## src/rtl/operand_entry.sv

```systemverilog
// Keypad operand entry: turns synchronized key events into registered operands x/y and operator op.
// Latency: a key event is consumed on the 3rd rising edge that samples pressed=1; outputs update on that edge.
// Backpressure: none; one event per pressed low->high transition, and pressed must stay low >=2 edges between keys.
// Optional feature: OPERAND_ENTRY_AUTOSWAP_EN moves the selection to Y after a full-length digit commit to X.
module operand_entry #(
    parameter int DIGITS = 2,
    parameter int W      = 7
) (
    input  logic         clk,
    input  logic         rst_n,
    input  logic [3:0]   num,
    input  logic         pressed,
    output logic [W-1:0] x,
    output logic [W-1:0] y,
    output logic [1:0]   op,
    output logic         ledX,
    output logic         ledY,
    output logic         commit
);

    localparam int CW = $clog2(DIGITS + 1);
    localparam logic [63:0] MAX_VAL = (64'd10 ** DIGITS) - 64'd1;
    localparam logic [63:0] MAX_REP = (64'd1 << W) - 64'd1;

    // Reject parameter sets where the largest DIGITS-digit number does not fit in W bits.
    generate
        if (DIGITS < 1 || MAX_VAL > MAX_REP) begin : g_bad_params
            $error("operand_entry: illegal DIGITS/W combination");
        end
    endgenerate

    typedef enum logic {S_IDLE = 1'b0, S_ENTRY = 1'b1} state_t;

    state_t         state_q, state_d;
    logic           sync1_q, sync2_q, prev_q;
    logic           sel_q, sel_d;
    logic [W-1:0]   acc_q, acc_d;
    logic [CW-1:0]  cnt_q, cnt_d;
    logic [W-1:0]   x_q, x_d;
    logic [W-1:0]   y_q, y_d;
    logic [1:0]     op_q, op_d;
    logic           commit_q, commit_d;

    logic           key_evt;
    logic           in_entry;
    logic           last_digit;
    logic [W+3:0]   mac;
    logic           wr_en;
    logic [W-1:0]   wr_val;

    assign key_evt    = sync2_q & ~prev_q;
    assign in_entry   = (state_q == S_ENTRY);
    assign last_digit = (cnt_q == CW'(DIGITS - 1));
    assign mac        = ({4'b0000, acc_q} * (W+4)'(10)) + {{W{1'b0}}, num};

    // Two-flop synchronizer for the raw press level plus the edge-detect history flop.
    always_ff @(posedge clk or negedge rst_n) begin
        if (!rst_n) begin
            sync1_q <= 1'b0;
            sync2_q <= 1'b0;
            prev_q  <= 1'b0;
        end else begin
            sync1_q <= pressed;
            sync2_q <= sync1_q;
            prev_q  <= sync2_q;
        end
    end

    // FSM state register together with the datapath registers it controls.
    always_ff @(posedge clk or negedge rst_n) begin
        if (!rst_n) begin
            state_q  <= S_IDLE;
            sel_q    <= 1'b0;
            acc_q    <= '0;
            cnt_q    <= '0;
            x_q      <= '0;
            y_q      <= '0;
            op_q     <= 2'd0;
            commit_q <= 1'b0;
        end else begin
            state_q  <= state_d;
            sel_q    <= sel_d;
            acc_q    <= acc_d;
            cnt_q    <= cnt_d;
            x_q      <= x_d;
            y_q      <= y_d;
            op_q     <= op_d;
            commit_q <= commit_d;
        end
    end

    // Next-state logic: decode the consumed key and decide accumulate / commit / select.
    always_comb begin
        sel_d    = sel_q;
        acc_d    = acc_q;
        cnt_d    = cnt_q;
        x_d      = x_q;
        y_d      = y_q;
        op_d     = op_q;
        wr_en    = 1'b0;
        wr_val   = acc_q;
        if (key_evt) begin
            if (num <= 4'd9) begin
                if (last_digit) begin
                    wr_en  = 1'b1;
                    wr_val = mac[W-1:0];
                    acc_d  = '0;
                    cnt_d  = '0;
`ifdef OPERAND_ENTRY_AUTOSWAP_EN
                    // Only a completed X operand hands entry over to Y.
                    if (!sel_q) begin
                        sel_d = 1'b1;
                    end
`endif
                end else begin
                    acc_d = mac[W-1:0];
                    cnt_d = cnt_q + CW'(1);
                end
            end else if (num <= 4'd13) begin
                // A partially typed operand is committed as-is when an operator arrives.
                wr_en = in_entry;
                acc_d = '0;
                cnt_d = '0;
                case (num)
                    4'd10:   op_d = 2'd1;
                    4'd11:   op_d = 2'd2;
                    4'd12:   op_d = 2'd3;
                    default: op_d = 2'd0;
                endcase
            end else begin
                // Partial entry lands in the operand selected before the switch.
                wr_en = in_entry;
                sel_d = num[0];
                acc_d = '0;
                cnt_d = '0;
            end
        end
        if (wr_en) begin
            if (sel_q) begin
                y_d = wr_val;
            end else begin
                x_d = wr_val;
            end
        end
        commit_d = wr_en;
    end

    // FSM next state: ENTRY whenever digits are pending in the accumulator.
    always_comb begin
        state_d = (cnt_d == '0) ? S_IDLE : S_ENTRY;
    end

    // Output decode: target LEDs follow the selection directly.
    always_comb begin
        ledX = ~sel_q;
        ledY = sel_q;
    end

    assign x      = x_q;
    assign y      = y_q;
    assign op     = op_q;
    assign commit = commit_q;

endmodule

```

## config.mk

```make
export PLATFORM = ihp-sg13g2
export DESIGN_NAME = operand_entry
export DESIGN_NICKNAME = d
export VERILOG_FILES = /design/src/rtl/operand_entry.sv
export SDC_FILE = /design/constraint.sdc
export NUM_CORES = 1
export LEC_CHECK = 0
export ABC_AREA = 1
export BUFFER_PORTS_ARGS = -buffer_cell sg13g2_buf_2
export CORE_MARGIN = 20
export CORE_UTILIZATION = 40
export DETAILED_ROUTE_END_ITERATION = 6
export GPL_TIMING_DRIVEN = 0
export RECOVER_POWER = 100
export SLEW_MARGIN = 20
export SYNTH_ARGS = -nofsm -noshare
export SYNTH_HDL_FRONTEND = slang
export SYNTH_SLANG_ARGS = --single-unit
```

## constraint.sdc

```tcl
create_clock -name clk -period 1.4 [get_ports clk]
set_input_delay 0.07 -clock clk [delete_from_list [all_inputs] [get_ports clk]]
set_output_delay 0.07 -clock clk [all_outputs]
set_load 0.05 [all_outputs]
```

==> results.cfg, run 1 <==
[cells_and_area]
nets = 226
final-instance-count-excl-fill = 218
diodes = 0
n_fill_cell = 403
drive_gt1_share_pct = 10.55
area_growth_pct = 13.50

[route]
routedWlPerCell_um = 21.31
antenna_left = 0
initialDrtViolationCount = 29
vias = 1192
avgViaCountPerCell = 5.468
drcViolationCount = 0
firstDrtPassIters = 4
totalWireLength_um = 4645

[die]
core_area_mm2 = 0.006592
dieArea_mm2 = 0.01528
start_util_pct = 42.42
die_y_um = 123.6
pin_count = 26
num_rows = 21
well_tap_count = 0
die_x_um = 123.6

[sta]
finalCritPeriodShare_pct = 92.49
max_clock_freq_ghz = 0.7723
worst_hold_slack_ps = 39.39
drv_fanout = 0
worst_slack_ps = 105.1
tightest_slew_ps = 433.3
fin_setup_tns_ps = 0
report.final.slew_viol_count = 0
rsz0062_at_grt = no
finClkSkew_ps = 5.672
slew_headroom_pct = 82.72
setup_viol_count_final = 0
hold_viol_final = 0
min_period_ps = 1295

[power]
pwr-share-comb_pct = 28.7
power_density_mw_per_mm2 = 900.0
p_int_mw = 1.986
seq_power_share_pct = 55.9
p_total_mw = 2.856
p_sw_mw = 0.8701
total_leakage_power_nw = 224.5
clock_power_share_pct = 15.4
netSwitchingFraction_pct = 30.47
peakVddDrop_uv = 7002

[clock_tree]
numCtsBuffers = 9
clockBufferDepth = 2
worstSkewPairLatency_ps = 220
post-cts-setup-buffers = 0
cts-root-buf = buf_4
htree_levels = 3
clk_pin_slew_ps = 40
clock-sinks = 31
cts_tree = built

[worst_hold_path]
hold_start = num[0]
hp-class = primary input to register

[synth]
ys_seq_elements = 31
netlist_instances = 176
avgSynthCellArea_um2 = 15.89
seq_area_frac_synth_pct = 54.32
ys_warn_count = 1
netlist_area_mm2 = 0.002796
synth_nets = 183
yosysUniqueCellTypes = 21

[run_status]
status = finished, final reports clean

[placed_design]
hpwl_um = 3633
post-place-cells = 207
port_buffers = 25
pre_cts_slack_ps = 133.1
gp_congestion = 0.5287

[flow_run]
max_cap_viol_count = 0

[setup_path]
crit_path_max_fanout = 8
startpoint = sync2_q
worstPathArrival_ps = 1380
cp-end-kind = register
required_ps = 1490
crit_path_start_kind = register
critical_path_class = register to register
r2r_start = sync2_q

[grt]
antenna_found_initial = 0
grt_usage_pct = 4.524
grt_pass1_vias = 1282
grt_pass1_wl_um = 7588
grt_max_degree = 9
grt-ovfl-total = 0
==> layer usage <==
metal	vias up	share of wire (%)	GRT usage, %	routed length, um
Metal5	-	0	0	0
Metal4	0	0.086	0	4
Metal3	2	45	7.765	2093
Metal2	517	55	10.65	2547
Metal1	673	-	-	-
==> cells by family (layout without fill, tap and decap cells) <==
logic type	Yosys count	after routing	share of synthesized area [%]
xor gates and xnor gates	9	9	4.672
buffers and inverters	24	66	5.386
muxes	6	6	3.894
and+or+nand+nor	78	78	22.58
DFF	31	31	54.32
AOI/OAI and AO/OA	28	28	9.149
==> final timing paths <==
| kind | end | depth (start not counted) | slack, ps |
|---|---|---|---|
| setup / recovery | y[3] | 8 | 110 |
| hold / removal | op[0] | 2 | 40 |
| setup reg to reg | y[3] | 8 | 110 |
| hold reg to reg | sync2_q | 0 | 190 |
| max in group asynchronous | y[3] | 3 | 780 |
| min in group asynchronous | x[1] | 1 | 50 |
==> state kept, by name, summed over array words and instances, names as in the netlist <==
signal	cells
cnt_q	2
op	2
in_entry	1
sync1_q	1
sync2_q	1
prev_q	1
y	7
x	7
ledY	1
acc_q	7
commit	1
==> cell usage in the layout, fill, tap and decap left out <==
cell type,count
a21oi_1,12
a22oi_1,1
buf_1,28
buf_2,5
buf_4,9
dfrbpq_1,31
dlygate4sd3_1,1
inv_1,19
inv_2,2
inv_4,2
mux2_1,6
nand2_1,40
nand2_2,3
nand2b_1,2
nand3_1,10
nor2_1,15
nor2b_1,3
nor2b_2,1
nor3_1,3
nor3_2,1
o21ai_1,15
xnor2_1,4
xor2_1,5
==> cell type report <==
type                    instances  area [um^2]  share of cell area (%)
flip-flops and latches         31         1519                   47.86
multi-input cells             121         1119                   35.28
repair buffers                 32        250.4                   7.890
inverters                      22        134.3                   4.231
clock buffers                   9        130.6                   4.117
plain buffers                   2        14.52                  0.4574
clock inverters                 1        5.443                  0.1715
==> synth_stat cells (all sizes together) <==
| cell | count | share of area (%) |
|---|---|---|
| o21ai | 15 | 4.9 |
| nand3 | 10 | 3.2 |
| inv | 22 | 4.8 |
| nor3 | 4 | 1.8 |
| buf | 2 | 0.58 |
| xnor2 | 4 | 2.1 |
| a22oi | 1 | 0.39 |
| nand2b | 2 | 0.65 |
| a21oi | 12 | 3.9 |
| mux2 | 6 | 3.9 |
| xor2 | 5 | 2.6 |
| dfrbpq | 31 | 54 |
| nor2 | 15 | 3.9 |
| nor2b | 4 | 1.4 |
| nand2 | 43 | 12 |
==> per-stage QoR <==
step	util (%)	cell area, um^2
floorplan	-	2796
global placement	45.86	3023
detailed placement	46.52	3066
CTS	48.83	3219
global route	48.14	3173
finish	48.14	3173
==> power by group through the flow <==
stage	logic (mW)	clock network (mW)	registers [mW]
6_report	0.819	0.440	1.60
5_1_grt	0.894	0.487	1.62
4_1_cts	0.874	0.452	1.60
3_5_place_dp	0.869	0	1.62
3_3_place_gp	0.857	0	1.61
2_1_floorplan	0.325	0	1.90
==> critical path, cell delays in order (launching register included) <==
cell and delay, ps:
dfrbpq_1 180, nor2b_2 140, inv_1 90, nor3_2 160, buf_1 140, buf_1 170, nor2_1 60, a21oi_1 140
a21oi_1 90
==> what timing repair did <==
| item | CTS | global route |
|---|---|---|
| endpoints found under the hold margin | 1 | 0 |
| gates resized for setup | 0 | 0 |
| hold buffers | 1 | 0 |
No activity file was read; power rests on OpenSTA's default activity.
==> inputs of run 2 (changes only) <==
--- a/config.mk
+++ b/config.mk
@@ -6,11 +6,12 @@
 export NUM_CORES = 1
 export LEC_CHECK = 0
 export ABC_AREA = 1
-export BUFFER_PORTS_ARGS = -buffer_cell sg13g2_buf_2
 export CORE_MARGIN = 20
 export CORE_UTILIZATION = 40
 export DETAILED_ROUTE_END_ITERATION = 6
+export DONT_BUFFER_PORTS = 1
 export GPL_TIMING_DRIVEN = 0
+export HOLD_SLACK_MARGIN = 0.15
 export RECOVER_POWER = 100
 export SLEW_MARGIN = 20
 export SYNTH_ARGS = -nofsm -noshare
==> run 2 against run 1 <==
- wire length is 2.8% higher
- clock skew is 0.56 ps lower
- critical path type unchanged
- first-iteration DRC count is 34% higher
- clock power is 0.9% lower
- total power is 2.0% lower
- largest cell class unchanged
- combinational power is 48% lower
- count of clock-buffer cells in the layout stayed put
==> results.cfg, run 2 (same netlist as run 1, synthesis figures left out) <==
[run_status]
status = finished, final reports clean

[placed_design]
pre_cts_slack_ps = 113.6
hpwl_um = 3523
gp_congestion = 0.5239
port_buffers = 0

[cells_and_area]
final_common_cell = nand2_1
drive_gt1_share_pct = 9.360
fin_util_pct = 47.48
diodes = 0
area_growth_pct = 11.94
multi_input_area_mm2 = 0.001119
nets = 211
n_fill_cell = 404
ff_latch_area_mm2 = 0.001519
layout_common_cells = 40 x nand2_1, 31 x dfrbpq_1, 19 x inv_1

[die]
pin_count = 26
well_tap_count = 0
core_area_mm2 = 0.006592
start_util_pct = 42.42
die_x_um = 123.6
die_y_um = 123.6
dieArea_mm2 = 0.01528
num_rows = 21

[setup_path]
crit_path_start_kind = register
critical_path_class = register to register
worstPathArrival_ps = 1380
crit_path_max_fanout = 5
required_ps = 1500
cp-end-kind = register

[clock_tree]
worstSkewPairLatency_ps = 220
clk_pin_slew_ps = 40
numCtsBuffers = 9
htree_levels = 3
clock-sinks = 31
clockBufferDepth = 2
cts-root-buf = buf_4
cts_tree = built

[route]
firstDrtPassIters = 3
vias = 1165
routedWlPerCell_um = 23.52
initialDrtViolationCount = 39
antenna_left = 0
totalWireLength_um = 4775
drcViolationCount = 0
avgViaCountPerCell = 5.739

[flow_run]
max_cap_viol_count = 0

[grt]
grt-ovfl-total = 0
grt_usage_pct = 4.438
grt_pass1_wl_um = 7480
grt_pass1_vias = 1198
grt_max_degree = 32
antenna_found_initial = 0

[sta]
tightest_slew_ps = 434.4
finClkSkew_ps = 5.110
finalCritPeriodShare_pct = 90.97
hold_viol_final = 0
max_clock_freq_ghz = 0.7852
worst_slack_ps = 126.5
rsz0062_at_grt = no
drv_fanout = 0
min_period_ps = 1274
fin_setup_tns_ps = 0
worst_hold_slack_ps = 182.7
slew_headroom_pct = 82.67
setup_viol_count_final = 0
report.final.slew_viol_count = 0

[power]
peakVddDrop_uv = 5944
p_total_mw = 2.798
total_leakage_power_nw = 228.8
power_density_mw_per_mm2 = 893.9

[worst_hold_path]
hp-class = primary input to register
run 2: routing by layer:
metal	track usage (%)	share of wire, %	wire length, um
Metal3	6.665	43	2050
Metal2	11.72	56	2678
Metal5	0	0	0
Metal4	0	0.98	47
run 2: path summary, 6_finish.rpt:
path,startpoint,endpoint,slack (ps),cells after the start
min in group asynchronous,rst_n,y[2],570,2
min reg2reg,sync1_q,sync2_q,200,0
max in group asynchronous,rst_n,x[0],500,3
max reg2reg,sync2_q,op[0],130,6
max,sync2_q,op[0],130,6
min,num[2],acc_q[2],180,5
run 2: area by class of cell:
| class | count | area share [%] |
|---|---|---|
| plain buffers | 2 | 0.4638 |
| clock buffers | 9 | 4.174 |
| flip-flops and latches | 31 | 48.52 |
| clock inverters | 1 | 0.1739 |
| repair buffers | 17 | 6.609 |
| inverters | 22 | 4.290 |
| multi-input cells | 121 | 35.77 |
run 2: timing repair:
| item | in CTS | in global routing |
|---|---|---|
| hold buffers | 9 | 0 |
| hold endpoints to repair | 44 | 0 |
| gates resized for setup | 0 | 1 |
| setup endpoints to repair | 0 | 6 |
| setup buffers | 0 | 1 |
run 2: report_power, final:
part	total (mW)	internal, mW	switching, mW
sequential	1.93	1.52	0.416
clock	0.436	0.236	0.200
combinational	0.428	0.191	0.238
run 2: worst max-delay path: stages, from the launching register on:
cell           delay, ps
dfrbpq_1             180
nor2b_2              150
inv_1                 90
nor3_1               230
nor2_1                70
a21oi_1               70
dlygate4sd3_1        370
run 2: per-stage QoR:
stage               instances  cell area, um^2
floorplan                 176             2796
global placement          176             2796
detailed placement        178             2811
CTS                       197             3094
global route              203             3130
finish                    203             3130
==> inputs of run 3 (changes only) <==
--- a/config.mk
+++ b/config.mk
@@ -13,6 +13,7 @@
 export GPL_TIMING_DRIVEN = 0
 export HOLD_SLACK_MARGIN = 0.15
 export RECOVER_POWER = 100
+export SETUP_SLACK_MARGIN = 0.5
 export SLEW_MARGIN = 20
 export SYNTH_ARGS = -nofsm -noshare
 export SYNTH_HDL_FRONTEND = slang
==> run 3 against run 2 <==
- the run now ends with max-fanout violations unresolved
- via count grew 11%
- critical path depth grew 3
- die area is the same
- cell count grew 14%
- wire length grew 7.2%
- fmax grew 5.4%
- sequential cell count is the same
- largest cell class unchanged
==> results.cfg, run 3 (same netlist as run 1, synthesis figures left out) <==
[run_status]
status = finished with violations
failed_checks = max-fanout violations

[sta]
setup_viol_count_final = 0
min_period_ps = 1208
worst_slack_ps = 191.8
worst_hold_slack_ps = 146.4
max_clock_freq_ghz = 0.8277
slew_headroom_pct = 65.89
hold_viol_final = 0
rsz0062_at_grt = yes
fin_setup_tns_ps = 0
report.final.slew_viol_count = 0
finClkSkew_ps = 6.179
finalCritPeriodShare_pct = 86.30
drv_fanout = 1
tightest_slew_ps = 855.4

[placed_design]
hpwl_um = 3494
port_buffers = 0
gp_congestion = 0.5052
pre_cts_slack_ps = 179.1

[clock_tree]
clockBufferDepth = 2
htree_levels = 3
worstSkewPairLatency_ps = 220
numCtsBuffers = 9
cts-root-buf = buf_4
clk_pin_slew_ps = 40
clock-sinks = 31
cts_tree = built

[die]
core_area_mm2 = 0.006592
num_rows = 21
dieArea_mm2 = 0.01528
start_util_pct = 42.42
die_y_um = 123.6
pin_count = 26
die_x_um = 123.6
well_tap_count = 0

[setup_path]
crit_buf_inv = 4
required_ps = 1500
cp.depth = 9
crit_path_start_kind = primary input
crit_slowest_cell = dlygate4sd3_1
crit_family = buffers and inverters
critical_path_class = primary input to register
crit_path_max_fanout = 8
timing.rr.end = x[5]
r2r_start = acc_q[2]
crit_path_frequent_cell = o21ai_1
worstPathArrival_ps = 1310
cp_cell_sequence = o21ai_1 > dlygate4sd3_1 > inv_2 > nor3_1 > buf_1 > buf_8 > nand2_1 > o21ai_1 > mux2_1
r2r_cells = 11
reg2reg_slack_ps = 220
critPathMaxStageDelay_ps = 410
cp-end-kind = register

[cells_and_area]
final_common_cell = buf_1
multi_input_area_mm2 = 0.001187
drive_gt1_share_pct = 20.26
layout_common_cells = 37 x buf_1, 27 x nand2_1, 27 x dfrbpq_1
area_growth_pct = 23.23
nets = 235
ff_latch_area_mm2 = 0.001526
diodes = 0
n_fill_cell = 386

[power]
peakVddDrop_uv = 4978
total_leakage_power_nw = 212.9
power_density_mw_per_mm2 = 856.9

[worst_hold_path]
hp-class = primary input to register
min_path_cells = 5
holdPathEnd = acc_q[2]
hold_start = num[1]

[route]
routedWlPerCell_um = 22.07
avgViaCountPerCell = 5.560
initialDrtViolationCount = 79
drcViolationCount = 0
firstDrtPassIters = 4
vias = 1290
wl_metal3_um = 2019
totalWireLength_um = 5121
antenna_left = 0
metal4WireLength_um = 73
top_layer_used = Metal4
wl_metal2_um = 3028

[grt]
grt_usage_pct = 4.682
grt_pass1_wl_um = 7934
grt_max_degree = 32
grt-ovfl-total = 0
grt_pass1_vias = 1296
antenna_found_initial = 0

[flow_run]
max_cap_viol_count = 0
==> run 3: cell count changes in the layout (fill, tap and decap cells not counted), moves of 2 or more <==
cell	previous run	this run
buf_1	9	37
buf_8	0	2
dfrbpq_1	31	27
dfrbpq_2	0	4
inv_1	19	15
inv_2	2	6
nand2_1	40	27
nand2_2	3	16
nor2_1	15	10
nor2_2	0	5
==> run 3: routing by layer <==
metal	vias to the layer above	GRT usage (%)
Metal1	696	-
Metal2	574	12.30
Metal3	20	7.077
Metal4	0	0
Metal5	-	0
==> run 3: worst max path at each step <==
stage | start | to
finish | num[2] | y[1]
global placement | acc_q[0] | x[6]
global route | acc_q[2] | x[5]
CTS | acc_q[0] | x[6]
floorplan | acc_q[0] | x[6]
detailed placement | sync2_q | y[3]
==> run 3: worst register-to-register path, stage delays in order (launching register included) <==
cell and delay, ps:
dfrbpq_1 230, buf_2 100, xnor2_1 90, nand2b_1 90, nand2_1 60, nand2_2 80
nand3_1 70, buf_1 90, nand2_1 60, nand2_1 50, nand3_1 70, o21ai_1 40
==> run 3: what timing repair did <==
item	in CTS	in global routing
endpoints found under the hold margin	44	38
resized for setup	17	20
endpoints found under the setup margin	23	26
pin swaps	11	6
hold buffers	3	5
setup buffers	27	4
==> run 3: final cells by class <==
type / instances / area share, %
clock inverter: 1 / 0.1580
sequential: 31 / 44.29
buffer: 2 / 0.4213
timing repair buffer: 41 / 11.74
multi-input combinational: 121 / 34.44
inverter: 22 / 4.107
clock buffer: 14 / 4.845
==> run 3: stage by stage <==
step	std cells	power, mW	utilization, %	area (um^2)
finish	232	2.952	52.27	3446
global placement	176	2.337	42.80	2821
floorplan	176	2.241	-	2821
detailed placement	178	2.360	43.02	2836
global route	232	3.070	52.27	3446
CTS	223	2.923	50.51	3329
==> run 3: power by group <==
part | switching [mW] | internal [mW]
sequential | 0.424 | 1.52
combinational | 0.277 | 0.231
clock | 0.222 | 0.277
